**src/rtl/turbo_iter_sched_if.sv**
```systemverilog
// rtl/turbo_iter_sched_if.sv - signal bundle between the iteration scheduler and its neighbours
//
// Purpose: groups the frame-control and alpha-chain handshake signals of
// turbo_iter_sched so they travel as one port.
//   master : the scheduler side (drives launch, select, strobes and status)
//   slave  : the frame controller / alpha datapath side
// Signals:
//   start, num_iter, early_stop   frame controller -> scheduler
//   alpha_out_valid               alpha chain      -> scheduler
//   alpha_in_valid, dec_sel,      scheduler        -> datapath
//   llr_load
//   iter_count, busy, done,       scheduler        -> frame controller
//   timeout_err
interface turbo_iter_sched_if #(
   parameter int ITER_BITS = 4
);
   logic                 start;
   logic [ITER_BITS-1:0] num_iter;
   logic                 early_stop;
   logic                 alpha_out_valid;
   logic                 alpha_in_valid;
   logic                 dec_sel;
   logic                 llr_load;
   logic [ITER_BITS-1:0] iter_count;
   logic                 busy;
   logic                 done;
   logic                 timeout_err;

   modport master (
      input  start, num_iter, early_stop, alpha_out_valid,
      output alpha_in_valid, dec_sel, llr_load, iter_count, busy, done, timeout_err
   );

   modport slave (
      output start, num_iter, early_stop, alpha_out_valid,
      input  alpha_in_valid, dec_sel, llr_load, iter_count, busy, done, timeout_err
   );
endinterface

```
**src/rtl/turbo_iter_sched.sv**
```systemverilog
// rtl/turbo_iter_sched.sv - half-iteration scheduler for the max-log-MAP turbo decoder
//
// Purpose: time-shares the alpha recursion chain between the two constituent
// decoders. Each half-iteration launches the chain once, waits for its
// completion, strobes extrinsic LLR capture and flips the decoder select.
// Full iterations are counted until the latched count is reached or an
// early stop is requested at the end of a decoder-2 half.
//
// Ports:
//   clk, rst_n            clock, asynchronous active-low reset
//   bus (master modport)  start/num_iter/early_stop/alpha_out_valid in;
//                         alpha_in_valid/dec_sel/llr_load/iter_count/
//                         busy/done/timeout_err out (all registered)
//
// Optional feature macro: TIMEOUT_EN
//   defined   : WAIT watchdog of TIMEOUT_CYCLES cycles; on expiry sets the
//               sticky timeout_err and finishes the frame through DONE.
//   undefined : no watchdog, WAIT waits indefinitely, timeout_err is 0.
module turbo_iter_sched #(
   parameter int SYMBOLS        = 10,
   parameter int ARRAY_LATENCY  = SYMBOLS + 1,
   parameter int ITER_BITS      = 4,
   parameter int TIMEOUT_CYCLES = 64
) (
   input  logic               clk,
   input  logic               rst_n,
   turbo_iter_sched_if.master bus
);

   typedef enum logic [2:0] {
      IDLE   = 3'd0,
      ISSUE  = 3'd1,
      WAIT   = 3'd2,
      UPDATE = 3'd3,
      DONE   = 3'd4
   } state_t;

   state_t               state;
   logic [ITER_BITS-1:0] iter_target;
   logic [ITER_BITS-1:0] iter_count_q;
   logic [ITER_BITS-1:0] iter_inc;
   logic                 alpha_in_valid_q;
   logic                 dec_sel_q;
   logic                 llr_load_q;
   logic                 busy_q;
   logic                 done_q;

   // The scheduler follows alpha_out_valid rather than counting the chain
   // latency, so the geometry parameters only document the chain it drives.
   logic [31:0] unused_cfg;
   assign unused_cfg = 32'(SYMBOLS + ARRAY_LATENCY + TIMEOUT_CYCLES);

`ifdef TIMEOUT_EN
   localparam int TO_W = $clog2(TIMEOUT_CYCLES + 1);
   logic [TO_W-1:0] wait_cnt;
   logic            timeout_err_q;
`endif

   // The latched count is never below 1 and iter_count stays below it until
   // the final update, so this increment cannot wrap.
   assign iter_inc = iter_count_q + ITER_BITS'(1);

   always_ff @(posedge clk or negedge rst_n) begin
      if (!rst_n) begin
         state            <= IDLE;
         iter_target      <= '0;
         iter_count_q     <= '0;
         alpha_in_valid_q <= 1'b0;
         dec_sel_q        <= 1'b0;
         llr_load_q       <= 1'b0;
         busy_q           <= 1'b0;
         done_q           <= 1'b0;
`ifdef TIMEOUT_EN
         wait_cnt         <= '0;
         timeout_err_q    <= 1'b0;
`endif
      end else begin
         // Pulse outputs are one cycle wide unless re-armed below.
         alpha_in_valid_q <= 1'b0;
         llr_load_q       <= 1'b0;
         done_q           <= 1'b0;

         case (state)
            IDLE: begin
               if (bus.start) begin
                  iter_target      <= (bus.num_iter == '0) ? ITER_BITS'(1) : bus.num_iter;
                  iter_count_q     <= '0;
                  dec_sel_q        <= 1'b0;
                  busy_q           <= 1'b1;
                  alpha_in_valid_q <= 1'b1;
                  state            <= ISSUE;
`ifdef TIMEOUT_EN
                  timeout_err_q    <= 1'b0;
`endif
               end
            end

            ISSUE: begin
               state <= WAIT;
`ifdef TIMEOUT_EN
               wait_cnt <= '0;
`endif
            end

            WAIT: begin
               if (bus.alpha_out_valid) begin
                  llr_load_q <= 1'b1;
                  state      <= UPDATE;
               end
`ifdef TIMEOUT_EN
               else if (wait_cnt == TO_W'(TIMEOUT_CYCLES - 1)) begin
                  // Chain never answered: abandon the frame without capturing LLRs.
                  timeout_err_q <= 1'b1;
                  done_q        <= 1'b1;
                  state         <= DONE;
               end else begin
                  wait_cnt <= wait_cnt + TO_W'(1);
               end
`endif
            end

            UPDATE: begin
               if (!dec_sel_q) begin
                  dec_sel_q        <= 1'b1;
                  alpha_in_valid_q <= 1'b1;
                  state            <= ISSUE;
               end else begin
                  // End of decoder 2 closes a full iteration.
                  iter_count_q <= iter_inc;
                  dec_sel_q    <= 1'b0;
                  if ((iter_inc == iter_target) || bus.early_stop) begin
                     done_q <= 1'b1;
                     state  <= DONE;
                  end else begin
                     alpha_in_valid_q <= 1'b1;
                     state            <= ISSUE;
                  end
               end
            end

            DONE: begin
               busy_q <= 1'b0;
               state  <= IDLE;
            end

            default: begin
               busy_q <= 1'b0;
               state  <= IDLE;
            end
         endcase
      end
   end

   assign bus.alpha_in_valid = alpha_in_valid_q;
   assign bus.dec_sel        = dec_sel_q;
   assign bus.llr_load       = llr_load_q;
   assign bus.iter_count     = iter_count_q;
   assign bus.busy           = busy_q;
   assign bus.done           = done_q;
`ifdef TIMEOUT_EN
   assign bus.timeout_err    = timeout_err_q;
`else
   assign bus.timeout_err    = 1'b0;
`endif

endmodule

```
**src/flat_wrapper.sv**
```systemverilog
// flat-port wrapper written by rule: the top's interface ports become plain ports
module turbo_iter_sched_flat 
#(
   parameter int SYMBOLS        = 10,
   parameter int ARRAY_LATENCY  = SYMBOLS + 1,
   parameter int ITER_BITS      = 4,
   parameter int TIMEOUT_CYCLES = 64
)
  (clk, rst_n, bus_start, bus_num_iter, bus_early_stop, bus_alpha_out_valid, bus_alpha_in_valid, bus_dec_sel, bus_llr_load, bus_iter_count, bus_busy, bus_done, bus_timeout_err);
  turbo_iter_sched_if #(.ITER_BITS(ITER_BITS)) bus_i ();
  input  logic clk;
  input  logic rst_n;
  input wire logic [$bits(bus_i.start)-1:0] bus_start;
  input wire logic [$bits(bus_i.num_iter)-1:0] bus_num_iter;
  input wire logic [$bits(bus_i.early_stop)-1:0] bus_early_stop;
  input wire logic [$bits(bus_i.alpha_out_valid)-1:0] bus_alpha_out_valid;
  output wire logic [$bits(bus_i.alpha_in_valid)-1:0] bus_alpha_in_valid;
  output wire logic [$bits(bus_i.dec_sel)-1:0] bus_dec_sel;
  output wire logic [$bits(bus_i.llr_load)-1:0] bus_llr_load;
  output wire logic [$bits(bus_i.iter_count)-1:0] bus_iter_count;
  output wire logic [$bits(bus_i.busy)-1:0] bus_busy;
  output wire logic [$bits(bus_i.done)-1:0] bus_done;
  output wire logic [$bits(bus_i.timeout_err)-1:0] bus_timeout_err;
  assign bus_i.start = bus_start;
  assign bus_i.num_iter = bus_num_iter;
  assign bus_i.early_stop = bus_early_stop;
  assign bus_i.alpha_out_valid = bus_alpha_out_valid;
  assign bus_alpha_in_valid = bus_i.alpha_in_valid;
  assign bus_dec_sel = bus_i.dec_sel;
  assign bus_llr_load = bus_i.llr_load;
  assign bus_iter_count = bus_i.iter_count;
  assign bus_busy = bus_i.busy;
  assign bus_done = bus_i.done;
  assign bus_timeout_err = bus_i.timeout_err;
  turbo_iter_sched #(.SYMBOLS(SYMBOLS), .ARRAY_LATENCY(ARRAY_LATENCY), .ITER_BITS(ITER_BITS), .TIMEOUT_CYCLES(TIMEOUT_CYCLES)) u_core (.clk(clk), .rst_n(rst_n), .bus(bus_i));
endmodule
```
**config.mk**
```make
export PLATFORM = asap7
export DESIGN_NAME = turbo_iter_sched_flat
export DESIGN_NICKNAME = d
export VERILOG_FILES = /design/src/rtl/turbo_iter_sched_if.sv /design/src/rtl/turbo_iter_sched.sv /design/src/flat_wrapper.sv
export SDC_FILE = /design/constraint.sdc
export NUM_CORES = 1
export LEC_CHECK = 0
export ABC_AREA = 1
export BUFFER_PORTS_ARGS = -buffer_cell BUFx2_ASAP7_75t_R
export CAP_MARGIN = 10
export CORE_ASPECT_RATIO = 0.75
export CORE_UTILIZATION = 30
export CORNER = BC
export DETAILED_ROUTE_END_ITERATION = 10
export GPL_ROUTABILITY_DRIVEN = 0
export PLACE_DENSITY_LB_ADDON = 0.15
export SETUP_SLACK_MARGIN = 50.0
export SYNTH_ARGS = -nofsm -noshare
export SYNTH_HDL_FRONTEND = slang
export SYNTH_SLANG_ARGS = --single-unit
export TNS_END_PERCENT = 5
```
**constraint.sdc**
```tcl
# times in ps, capacitances in fF
create_clock -name clk -period 540 [get_ports clk]
set_input_delay 54 -clock clk [delete_from_list [all_inputs] [get_ports clk]]
set_output_delay 54 -clock clk [all_outputs]
set_load 1 [all_outputs]
```
==> metrics.txt, run 1 <==
M4 global-route usage=~2.2%; total CTS buffers=3; cell area after synthesis=between 10 and 15 sq um; Cell variety after synth=25; Net Switching=about 0.000094 W; Post-Route WL=235 microns; Port Buffers=17; Critical Path AT=around 220 ps; Setup-failing EPs final=0; f_max=between 5 and 6 GHz; total global routing track utilization=4.01%; final hold violation count=0; ANT nets after route=0; post-synthesis sequential area ratio=between 40% and 50%; Syn-to-layout area delta=20.3%; synthesized flop and latch total=16; Slew Limit Fails=0; Syn Area/Cell=approximately 0.14 sq um; Via density=5.09; share of post-route cells with drive strength above 1=23.5%; skew final=about 2.7 ps; Int Power=around 0.00013 W; RSZ-0062 raised after global routing=false; Chip Width=just under 10 microns; GRT M3 Usage=6.71%; # nets final=~140; Vias=a little under 900; Seq pwr share=39.0%; Root Driver=BUFx2; max cap viols=0; minimum hold slack=around 24 ps; die area=78.3 sq um; max incr delay on CP=roughly 73 ps; Pre-antenna DRT Iters=3; Synth async-reset ratio=between 90% and 100%; CP startpoint kind=register; clock power share=a little over an eighth; CTS sink count=16; status=finished, final reports clean; vias in the first global route=roughly 860; synthesized instance count=around 100; drt initial violations=18; WL/cell=1.35 microns; clock-pin slew on the worst setup and hold paths=22 ps; Non-Filler Instances=around 170; worst slew pin tran=around 73 ps; diode count=0; total setup buffers inserted after CTS=0; Reg-to-Reg End=u_core.state[0]$_DFFE_PN0P_; reg-to-reg slack, setup=about 340 ps; total power=0.000227 W; Tmin final=roughly 200 ps; Initial Util=31.5%; Slew headroom=just under 80%; post_cts resized=0; worst path cell trace=NOR2x2 > NAND2x2 > NOR2x2 > OAI21x1 > NAND2x1 > AOI21x1 > OAI21x1 > AOI21x1; most frequent cells in the layout=20 x BUFx2, 18 x INVx1, 16 x DFFASRHQNx1, 16 x TIEHIx1, 14 x NOR2x1; Die Span Y=~7.9 microns; Hold Path Class=primary input to async pin; TNS Setup=0 ps; first-pass GRT wire length=just under 400 microns; part of the cycle the worst path needs=between 30 and 40%; Worst EP required=561 ps; H-Tree Depth=1; Clk Latency, worst-skew pair=between 30 and 40 ps; Core Area=44.4 sq um; Slowest-stage cell, CP=DFFASRHQNx1; worst path bufs/invs=0; GR Util M2=about a tenth; PwrDens=13,500 nW/um^2; Max Buffers Root-to-Sink=2; leakage=7.18 nW; Primary FF master, synth=DFFASRHQNx1; row count=21; largest net degree at the start of global routing=17; startpoint of the worst-slack reg-to-reg timing path=u_core.bus.iter_count[0]$_DFFE_PN0P_; commonest non-fill, non-tap cell in the layout=BUFx2; CTS tree=done; hold buffers post-CTS=0; sw frac=approximately two fifths; DRC=0; worst reg2reg path depth=8; critical path capture point type=register; Yosys warnings=1; family with the most delay on the worst path=flip-flops; dpl cells=170; Post-DP HPWL=between 150 and 200 microns; total grt overflow=0; Peak supply drop=2.62 mV; CP Max Fanout=8; Logic pwr share=a little under half; io pins=19; crit path kind=register to register; GR peak layer=M2
state kept, by name, indices dropped and copies added (netlist names):
| register | flops |
|---|---|
| u_core.bus.alpha_in_valid | 1 |
| u_core.bus.busy | 1 |
| u_core.bus.dec_sel | 1 |
| u_core.bus.done | 1 |
| u_core.bus.iter_count | 4 |
| u_core.bus.llr_load | 1 |
| u_core.iter_target | 4 |
| u_core.state | 3 |
how the worst max path moves through the flow:
| stage | startpoint | end | slack (ps) | cells past startpoint |
|---|---|---|---|---|
| finish | u_core.bus.iter_count[0]$_DFFE_PN0P_ | u_core.state[0]$_DFFE_PN0P_ | 341 | 8 |
| global route | u_core.bus.iter_count[0]$_DFFE_PN0P_ | u_core.state[0]$_DFFE_PN0P_ | 334 | 8 |
| CTS | u_core.bus.iter_count[0]$_DFFE_PN0P_ | u_core.state[0]$_DFFE_PN0P_ | 341 | 8 |
| detailed placement | u_core.bus.iter_count[0]$_DFFE_PN0P_ | u_core.state[0]$_DFFE_PN0P_ | 342 | 8 |
| global placement | u_core.bus.iter_count[0]$_DFFE_PN0P_ | u_core.state[0]$_DFFE_PN0P_ | 345 | 8 |
| floorplan | u_core.bus.iter_count[2]$_DFFE_PN0P_ | u_core.state[0]$_DFFE_PN0P_ | 365 | 8 |
synthesized netlist by cell type (2+ instances only):
| library cell | n | area [sq um] |
|---|---|---|
| INVx1 | 18 | 0.787 |
| DFFASRHQNx1 | 16 | 6.07 |
| NOR2x1 | 14 | 1.22 |
| AO21x1 | 9 | 0.787 |
| OAI21x1 | 6 | 0.700 |
| AND3x1 | 5 | 0.437 |
| BUFx2 | 4 | 0.292 |
| NAND2x1 | 4 | 0.350 |
| AND2x2 | 3 | 0.262 |
| AOI21x1 | 3 | 0.350 |
| NOR3x1 | 3 | 0.481 |
| AO22x1 | 2 | 0.262 |
| AO32x1 | 2 | 0.233 |
| NOR2x2 | 2 | 0.292 |
cell families (layout without fill, tap and decap cells):
group / Yosys count / after routing / synth area share (%)
AO/OA/AOI/OAI: 22 / 22 / 16.7
XOR/XNOR: 3 / 3 / 3.54
other: 2 / 17 / 0.625
buffers and inverters: 26 / 41 / 11.9
flip-flops: 16 / 16 / 43.3
AND/OR/NAND/NOR: 33 / 33 / 24.0
metrics by stage:
stage                     worst slack, ps  area [sq um]  util [%]
final                                 341          16.8      37.9
after CTS                             341          16.8      37.9
after global placement                345          16.4      37.0
after global routing                  334          16.8      37.9
after floorplan                       365          14.7         -
after detailed placement              342          16.4      37.0
layout make-up:
cell class / count / area [sq um]
flip-flops and latches: 16 / 6.07
clock buffers: 4 / 0.394
multi-input cells: 58 / 6.18
tie cells: 17 / 0.744
repair buffers: 17 / 1.24
inverters: 20 / 0.991
well taps: 42 / 1.22
fillers: 240 / 27.6
power groups by stage:
| stage | clock network, W | logic, W | registers (W) |
|---|---|---|---|
| 2_1_floorplan | 0 | 0.000110 | 0.0000779 |
| 6_report | 0.0000306 | 0.000108 | 0.0000884 |
| 5_1_grt | 0.0000322 | 0.000114 | 0.0000903 |
| 3_3_place_gp | 0 | 0.000108 | 0.0000902 |
| 4_1_cts | 0.0000313 | 0.000109 | 0.0000889 |
| 3_5_place_dp | 0 | 0.000108 | 0.0000901 |
worst reg2reg max path, stage by stage, from the launching register on:
cell and delay [ps]:
DFFASRHQNx1 73, NOR2x2 23, NAND2x2 19, NOR2x2 12
OAI21x1 12, NAND2x1 9, AOI21x1 18, OAI21x1 14
AOI21x1 11
routing by layer:
layer  vias up  routed length, microns
M1         356                       -
M2         486                     109
M3          34                      95
M4          10                      20
M5           0                       9
M6           0                       0
M7           -                       0
No activity file was read; power rests on OpenSTA's default activity.
==> run 2: changes to the inputs <==
--- a/config.mk
+++ b/config.mk
@@ -5,7 +5,7 @@
 export SDC_FILE = /design/constraint.sdc
 export NUM_CORES = 1
 export LEC_CHECK = 0
-export ABC_AREA = 1
+export ABC_AREA = 0
 export BUFFER_PORTS_ARGS = -buffer_cell BUFx2_ASAP7_75t_R
 export CAP_MARGIN = 10
 export CORE_ASPECT_RATIO = 0.75
==> constraint.sdc (replaced) <==
# times in ps, capacitances in fF
create_clock -name clk -period 193 [get_ports clk]
set_input_delay 19.3 -clock clk [delete_from_list [all_inputs] [get_ports clk]]
set_output_delay 19.3 -clock clk [all_outputs]
set_load 1 [all_outputs]
==> run 2 against run 1 <==
Compared with the run above:
- critical path depth fell by 1
- maximum frequency rose by 18%
- sequential power rose to 2.5 times the previous value
- clock power rose by 89%
- global-route usage barely moved
- core utilization rose by 3.5 points
- non-clock buffer count rose by 13
- register-to-register slack got worse by 320 ps
- sequential share of layout area fell by 0.19 points
- synthesized area fell by 6.9%
- combinational power rose to 3.3 times the previous value
- wire length fell by 3.0%
==> metrics.txt, run 2 <==
status=finished, final reports clean (unchanged); Worst EP required=214 ps (was 561 ps); CP Depth=7 (was 8); Synth async-reset ratio=100% (unchanged); Post-synth top cells=16 x DFFASRHQNx1, 14 x INVx1, 9 x AO21x1, 5 x AND3x1, 5 x OAI21x1 (was 18 x INVx1, 16 x DFFASRHQNx1, 14 x NOR2x1, 9 x AO21x1, 6 x OAI21x1); Clk Latency, worst-skew pair=31 ps (was 33 ps); ranking of synthesized cells by area=DFFASRHQNx1 47%, AO21x1 6.0%, INVx1 4.7% (was DFFASRHQNx1 43%, NOR2x1 8.8%, AO21x1 5.6%); first-pass GRT wire length=365 microns (was 387 microns); critical path capture point type=register (unchanged); skew final=2.00 ps (was 2.68 ps); CTS tree=done (unchanged); Yosys warnings=1 (unchanged); share of post-route cells with drive strength above 1=39.3% (was 23.5%); Slowest-stage cell, CP=DFFASRHQNx1 (unchanged); Adder-Cell Fraction of Synth Area=0% (unchanged); largest net degree at the start of global routing=17 (unchanged); design area=16.9 sq um (was 16.8 sq um); compound-gate portion of the synthesized area=18.1% (was 16.7%); Critical Path AT=190 ps (was 220 ps); family with the most delay on the worst path=compound AO/OA/AOI/OAI gates (was flip-flops); RSZ-0062 raised after global routing=true (was false); Syn-to-layout area delta=29.9% (was 20.3%); f_max=5.92 GHz (was 5.02 GHz); most frequent cells in the layout=24 x BUFx2, 16 x DFFASRHQNx1, 16 x TIEHIx1, 14 x INVx1, 9 x AO21x1 (was 20 x BUFx2, 18 x INVx1, 16 x DFFASRHQNx1, 16 x TIEHIx1, 14 x NOR2x1); Chip Width=9.61 microns (was 9.89 microns); H-Tree Depth=1 (unchanged); simple-gate portion of the synthesized area=17.8% (was 24.0%); Die Span Y=7.71 microns (was 7.92 microns); Root Driver=BUFx2 (unchanged); ANT nets after route=0 (unchanged); diode count=0 (unchanged); synthesized flop and latch total=16 (unchanged); worst reg2reg path depth=7 (was 8); total grt overflow=0 (unchanged); Initial Util=31.9% (was 31.5%); final hold violation count=0 (unchanged); startpoint of the worst-slack reg-to-reg timing path=u_core.bus.iter_count[0]$_DFFE_PN0P_ (unchanged); Placed Area=15.6 sq um (was 16.4 sq um); CP Max Fanout=4 (was 8); count leader, synth=DFFASRHQNx1 (was INVx1); max incr delay on CP=46 ps (was 73 ps); area leader, netlist=DFFASRHQNx1 (unchanged); row count=20 (was 21); Syn Area/Cell=0.142 sq um (was 0.137 sq um); Slew headroom=83.4% (was 77.1%); crit path capture=u_core.state[0]$_DFFE_PN0P_ (unchanged); worst slew pin tran=53.2 ps (was 73.4 ps); worst path bufs/invs=2 (was 0); Post-DP HPWL=173 microns (was 186 microns); total global routing track utilization=3.98% (was 4.01%); vias in the first global route=851 (was 857); post-synthesis sequential area ratio=46.5% (was 43.3%); cell area after synthesis=13.0 sq um (was 14.0 sq um); Core Area=40.8 sq um (was 44.4 sq um); Post-Route WL=228 microns (was 235 microns); clock-pin slew on the worst setup and hold paths=19 ps (was 22 ps); TNS Setup=0 ps (unchanged); WL/cell=1.30 microns (was 1.35 microns); dpl ws=14.2 ps (was 342 ps); DRC=0 (unchanged); synthesized instance count=92 (was 102); Reg-to-Reg End=u_core.state[0]$_DFFE_PN0P_ (unchanged); Tmin final=169 ps (was 199 ps); part of the cycle the worst path needs=87.5% (was 36.9%); PnR worst setup slack=24.0 ps (was 341 ps); largest family of logic cells by synthesized area=compound AO/OA/AOI/OAI gates (was simple AND/OR/NAND/NOR gates); Setup-failing EPs final=0 (unchanged); Cell variety after synth=29 (was 25); Slew Limit Fails=0 (unchanged); Primary FF master, synth=DFFASRHQNx1 (unchanged); post-synth top area share=46.5% (was 43.3%); Via density=5.24 (was 5.09); crit path launch=u_core.bus.iter_count[0]$_DFFE_PN0P_ (unchanged); Pre-antenna DRT Iters=2 (was 3); max cap viols=0 (unchanged); reg-to-reg slack, setup=24 ps (was 341 ps); worst path cell trace=BUFx3 > INVx4 > AND3x1 > OA211x2 > OR3x1 > AOI21x1 > AO21x2 (was NOR2x2 > NAND2x2 > NOR2x2 > OAI21x1 > NAND2x1 > AOI21x1 > OAI21x1 > AOI21x1); Port Buffers=17 (unchanged); Max Buffers Root-to-Sink=2 (unchanged); Hold Path Class=primary input to async pin (unchanged); drt initial violations=4 (was 18); FILL cells=220 (was 240); Vias=917 (was 886); crit path kind=register to register (unchanged); Peak supply drop=7.03 mV (was 2.62 mV); io pins=19 (unchanged); total CTS buffers=3 (unchanged); leakage=8.83 nW (was 7.18 nW); post-synthesis xor/xnor area fraction=6.26% (was 3.54%); CTS sink count=16 (unchanged); die area=74.1 sq um (was 78.3 sq um); CP startpoint kind=register (unchanged); # nets final=146 (was 142); commonest non-fill, non-tap cell in the layout=BUFx2 (unchanged); PwrDens=37,700 nW/um^2 (was 13,500 nW/um^2)
-- run 2: changes by cell type in the layout (fill, tap and decap cells not counted), sizes merged, moves of 2 or more --
cell | before | now
NOR3 | 3 | 0
OA21 | 0 | 2
OR3 | 0 | 6
AO21 | 9 | 11
INV | 20 | 17
BUF | 21 | 33
NOR2 | 16 | 5
XNOR2 | 1 | 4
NAND2 | 5 | 1
AO22 | 2 | 0
-- run 2: report_power, final --
group,internal (W),switching (W),total (W)
logic,0.000194,0.000165,0.000359
registers,0.000179,0.0000417,0.000221
clock network,0.0000212,0.0000366,0.0000578
-- run 2: layer usage --
| layer | routed length, microns | GRT usage [%] |
|---|---|---|
| M3 | 101 | 7.09 |
| M5 | 5 | 0.712 |
| M6 | 0 | 0 |
| M2 | 97 | 9.43 |
| M4 | 24 | 2.43 |
| M7 | 0 | 0 |
-- run 2: how the worst min path moves through the flow --
stage               startpoint                                  end  cells after the start
floorplan                rst_n  u_core.bus.alpha_in_valid$_DFF_PN0_                      0
global placement         rst_n            u_core.bus.done$_DFF_PN0_                      1
detailed placement       rst_n            u_core.bus.done$_DFF_PN0_                      1
CTS                      rst_n            u_core.bus.done$_DFF_PN0_                      2
global route             rst_n          u_core.state[2]$_DFFE_PN0P_                      2
finish                   rst_n            u_core.bus.done$_DFF_PN0_                      2
-- run 2: through the flow --
| step | std cells | power (W) | util [%] | hold WS, ps |
|---|---|---|---|---|
| global route | 175 | 0.000661 | 41.5 | 2.05 |
| finish | 175 | 0.000638 | 41.5 | 2.32 |
| global placement | 160 | 0.000545 | 38.3 | 26.3 |
| floorplan | 107 | 0.000505 | - | 2.40 |
| detailed placement | 160 | 0.000546 | 38.3 | 26.3 |
| CTS | 175 | 0.000641 | 41.5 | 2.80 |
-- run 2: repair_timing --
action                                  in CTS  in global routing
setup buffers                                8                  0
hold buffers                                 4                  0
pin swaps                                    1                  0
hold endpoints to repair                    19                  0
resized for setup                            1                  0
endpoints found under the setup margin      17                 13
-- run 2: area by class of cell --
cell class / count / area (sq um) / area share (%)
clock buffers: 3 / 0.219 / 1.29
inverters: 17 / 0.846 / 5.00
multi-input cells: 52 / 5.51 / 32.6
flip-flops and latches: 16 / 6.07 / 35.8
well taps: 40 / 1.17 / 6.89
tie cells: 17 / 0.744 / 4.39
repair buffers: 30 / 2.38 / 14.0
-- run 2: logic make-up after synthesis --
logic type	Yosys count
and+or+nand+nor	24
AOI/OAI and AO/OA	23
buffers and inverters	22
other	2
DFF	16
xor gates and xnor gates	5
==> run 3: changes to the inputs <==
==> constraint.sdc (replaced) <==
# times in ps, capacitances in fF
create_clock -name clk -period 193 [get_ports clk]
set_input_delay 19.3 -clock clk [delete_from_list [all_inputs] [get_ports clk]]
set_output_delay 19.3 -clock clk [all_outputs]
set_load 10 [all_outputs]
==> run 3 against run 2 <==
Compared with the run above:
- global-route usage up 0.27 points
- sequential share of layout area fell by 0.37 points
- non-clock buffer count is 2 lower
- flip-flop and latch count did not move
- worst hold slack worse by 0.76 ps
- combinational power grew 22%
- die area stayed put
- maximum frequency down 1.6%
- sequential power barely moved
- register-to-register slack worse by 3 ps
- clock skew rose by 0.19 ps
- clock power is 46% higher
- critical endpoint is now u_core.bus.alpha_in_valid$_DFF_PN0_
==> metrics.txt, run 3 (same netlist as run 2, synthesis figures left out) <==
status=finished, final reports clean (unchanged); critical path capture point type=register (unchanged); Net Switching=0.000326 W (was 0.000243 W); Reg-to-Reg End=u_core.bus.alpha_in_valid$_DFF_PN0_ (was u_core.state[0]$_DFFE_PN0P_); CTS tree=done (unchanged); Max Buffers Root-to-Sink=2 (unchanged); worst slew pin tran=53.2 ps (about the same); startpoint of the worst-slack reg-to-reg timing path=u_core.bus.iter_count[2]$_DFFE_PN0P_ (was u_core.bus.iter_count[0]$_DFFE_PN0P_); CTS sink count=16 (unchanged); Clk Latency, worst-skew pair=32 ps (was 31 ps); total global routing track utilization=4.25% (was 3.98%); design area=17.1 sq um (was 16.9 sq um); Port Buffers=17 (unchanged); vias in the first global route=856 (was 851); part of the cycle the worst path needs=88.9% (was 87.5%); f_max=5.83 GHz (was 5.92 GHz); leakage=9.17 nW (was 8.83 nW); most frequent cells in the layout=24 x BUFx2, 16 x DFFASRHQNx1, 16 x TIEHIx1, 14 x INVx1, 9 x AO21x1 (unchanged); RSZ-0062 raised after global routing=true (unchanged); # nets final=144 (was 146); final core utilization=41.9% (was 41.5%); DRC=0 (unchanged); share of post-route cells with drive strength above 1=39.6% (was 39.3%); diode count=0 (unchanged); CP Max Fanout=4 (unchanged); Core Area=40.8 sq um (unchanged); Slew headroom=83.4% (about the same); total CTS buffers=3 (unchanged); reg-to-reg slack, setup=21 ps (was 24 ps); Root Driver=BUFx2 (unchanged); sw frac=43.9% (was 38.1%); dpl cells=160 (unchanged); die area=74.1 sq um (unchanged); total grt overflow=0 (unchanged); worst reg2reg path depth=5 (was 7); Critical Path AT=193 ps (was 190 ps); crit path kind=register to register (unchanged); Tmin final=172 ps (was 169 ps); Non-Filler Instances=174 (was 175); crit path launch=u_core.bus.iter_count[2]$_DFFE_PN0P_ (was u_core.bus.iter_count[0]$_DFFE_PN0P_); row count=20 (unchanged); commonest non-fill, non-tap cell in the layout=BUFx2 (unchanged); Placed Area=15.7 sq um (was 15.6 sq um); Post-Route WL=232 microns (was 228 microns); PnR worst setup slack=21.4 ps (was 24.0 ps); Hold Path Class=primary input to async pin (unchanged); clock power share=11.4% (was 9.1%); Syn-to-layout area delta=31.2% (was 29.9%); Vias=940 (was 917); Die Span Y=7.71 microns (unchanged); Worst EP required=215 ps (was 214 ps); ANT nets after route=0 (unchanged); Seq pwr share=29.7% (was 34.6%); Slew Limit Fails=0 (unchanged); final hold violation count=0 (unchanged); dpl ws=10.5 ps (was 14.2 ps); Peak supply drop=8.55 mV (was 7.03 mV); WL/cell=1.33 microns (was 1.30 microns); Post-DP HPWL=172 microns (was 173 microns); max cap viols=0 (unchanged); Chip Width=9.61 microns (unchanged); skew final=2.19 ps (was 2.00 ps); io pins=19 (unchanged); Via density=5.40 (was 5.24); Pre-antenna DRT Iters=2 (unchanged); Int Power=0.000417 W (was 0.000395 W); CP startpoint kind=register (unchanged); first-pass GRT wire length=388 microns (was 365 microns); Logic pwr share=58.9% (was 56.3%); crit path capture=u_core.bus.alpha_in_valid$_DFF_PN0_ (was u_core.state[0]$_DFFE_PN0P_); drt initial violations=25 (was 4); Initial Util=31.9% (unchanged); Setup-failing EPs final=0 (unchanged); PwrDens=43,400 nW/um^2 (was 37,700 nW/um^2); clock-pin slew on the worst setup and hold paths=21 ps (was 19 ps); largest net degree at the start of global routing=17 (unchanged); H-Tree Depth=1 (unchanged); TNS Setup=0 ps (unchanged)
[run 3: changes by cell type in the layout (fill, tap and decap cells not counted), sizes merged]
| cell | delta |
|---|---|
| BUF | -1 |
[run 3: power groups by stage]
stage | sequential, W | combinational (W) | clock [W]
4_1_cts | 0.000221 | 0.000438 | 0.0000860
3_5_place_dp | 0.000240 | 0.000387 | 0
6_report | 0.000221 | 0.000438 | 0.0000843
2_1_floorplan | 0.000223 | 0.000362 | 0
3_3_place_gp | 0.000240 | 0.000387 | 0
5_1_grt | 0.000224 | 0.000454 | 0.0000896
[run 3: worst min-delay path by stage]
stage	start	endpoint	cells after the start
after floorplan	rst_n	u_core.bus.alpha_in_valid$_DFF_PN0_	0
after global placement	rst_n	u_core.bus.alpha_in_valid$_DFF_PN0_	1
after detailed placement	rst_n	u_core.bus.alpha_in_valid$_DFF_PN0_	1
after CTS	rst_n	u_core.bus.alpha_in_valid$_DFF_PN0_	2
after global routing	rst_n	u_core.bus.alpha_in_valid$_DFF_PN0_	2
final	rst_n	u_core.bus.alpha_in_valid$_DFF_PN0_	2
[run 3: layer usage]
metal | global-route usage, % | vias up | part of all wire (%) | routed length [microns]
M1 | - | 364 | - | -
M2 | 10.3 | 516 | 44 | 103
M3 | 6.91 | 48 | 41 | 96
M4 | 2.72 | 12 | 9.5 | 22
M5 | 1.25 | 0 | 3.9 | 9
M6 | 0 | 0 | 0 | 0
M7 | 0 | - | 0 | 0
[run 3: layout make-up]
cell class | instances | area (sq um)
fill | 228 | 23.7
sequential | 16 | 6.07
multi-input combinational | 52 | 5.53
timing repair buffer | 28 | 2.32
tap | 40 | 1.17
inverter | 17 | 0.889
tie | 17 | 0.744
clock buffer | 4 | 0.394
[run 3: metrics by stage]
stage / hold slack (ps) / total power (W)
after global placement: 26.4 / 0.000627
after CTS: 1.77 / 0.000745
final: 1.56 / 0.000742
after floorplan: 2.40 / 0.000585
after global routing: 1.12 / 0.000768
after detailed placement: 26.3 / 0.000627
[run 3: worst max-delay path: stages (launching register included)]
cell and delay (ps):
DFFASRHQNx1 54, XNOR2x1 22, OA211x2 28, OR3x1 21, AOI21x1 17, AO21x2 18
[run 3: timing repair]
action,in CTS,in global routing
resized for setup,2,0
hold buffers,4,0
hold endpoints to repair,19,0
setup endpoints to repair,19,16
pin swaps,1,1
setup buffers,6,0
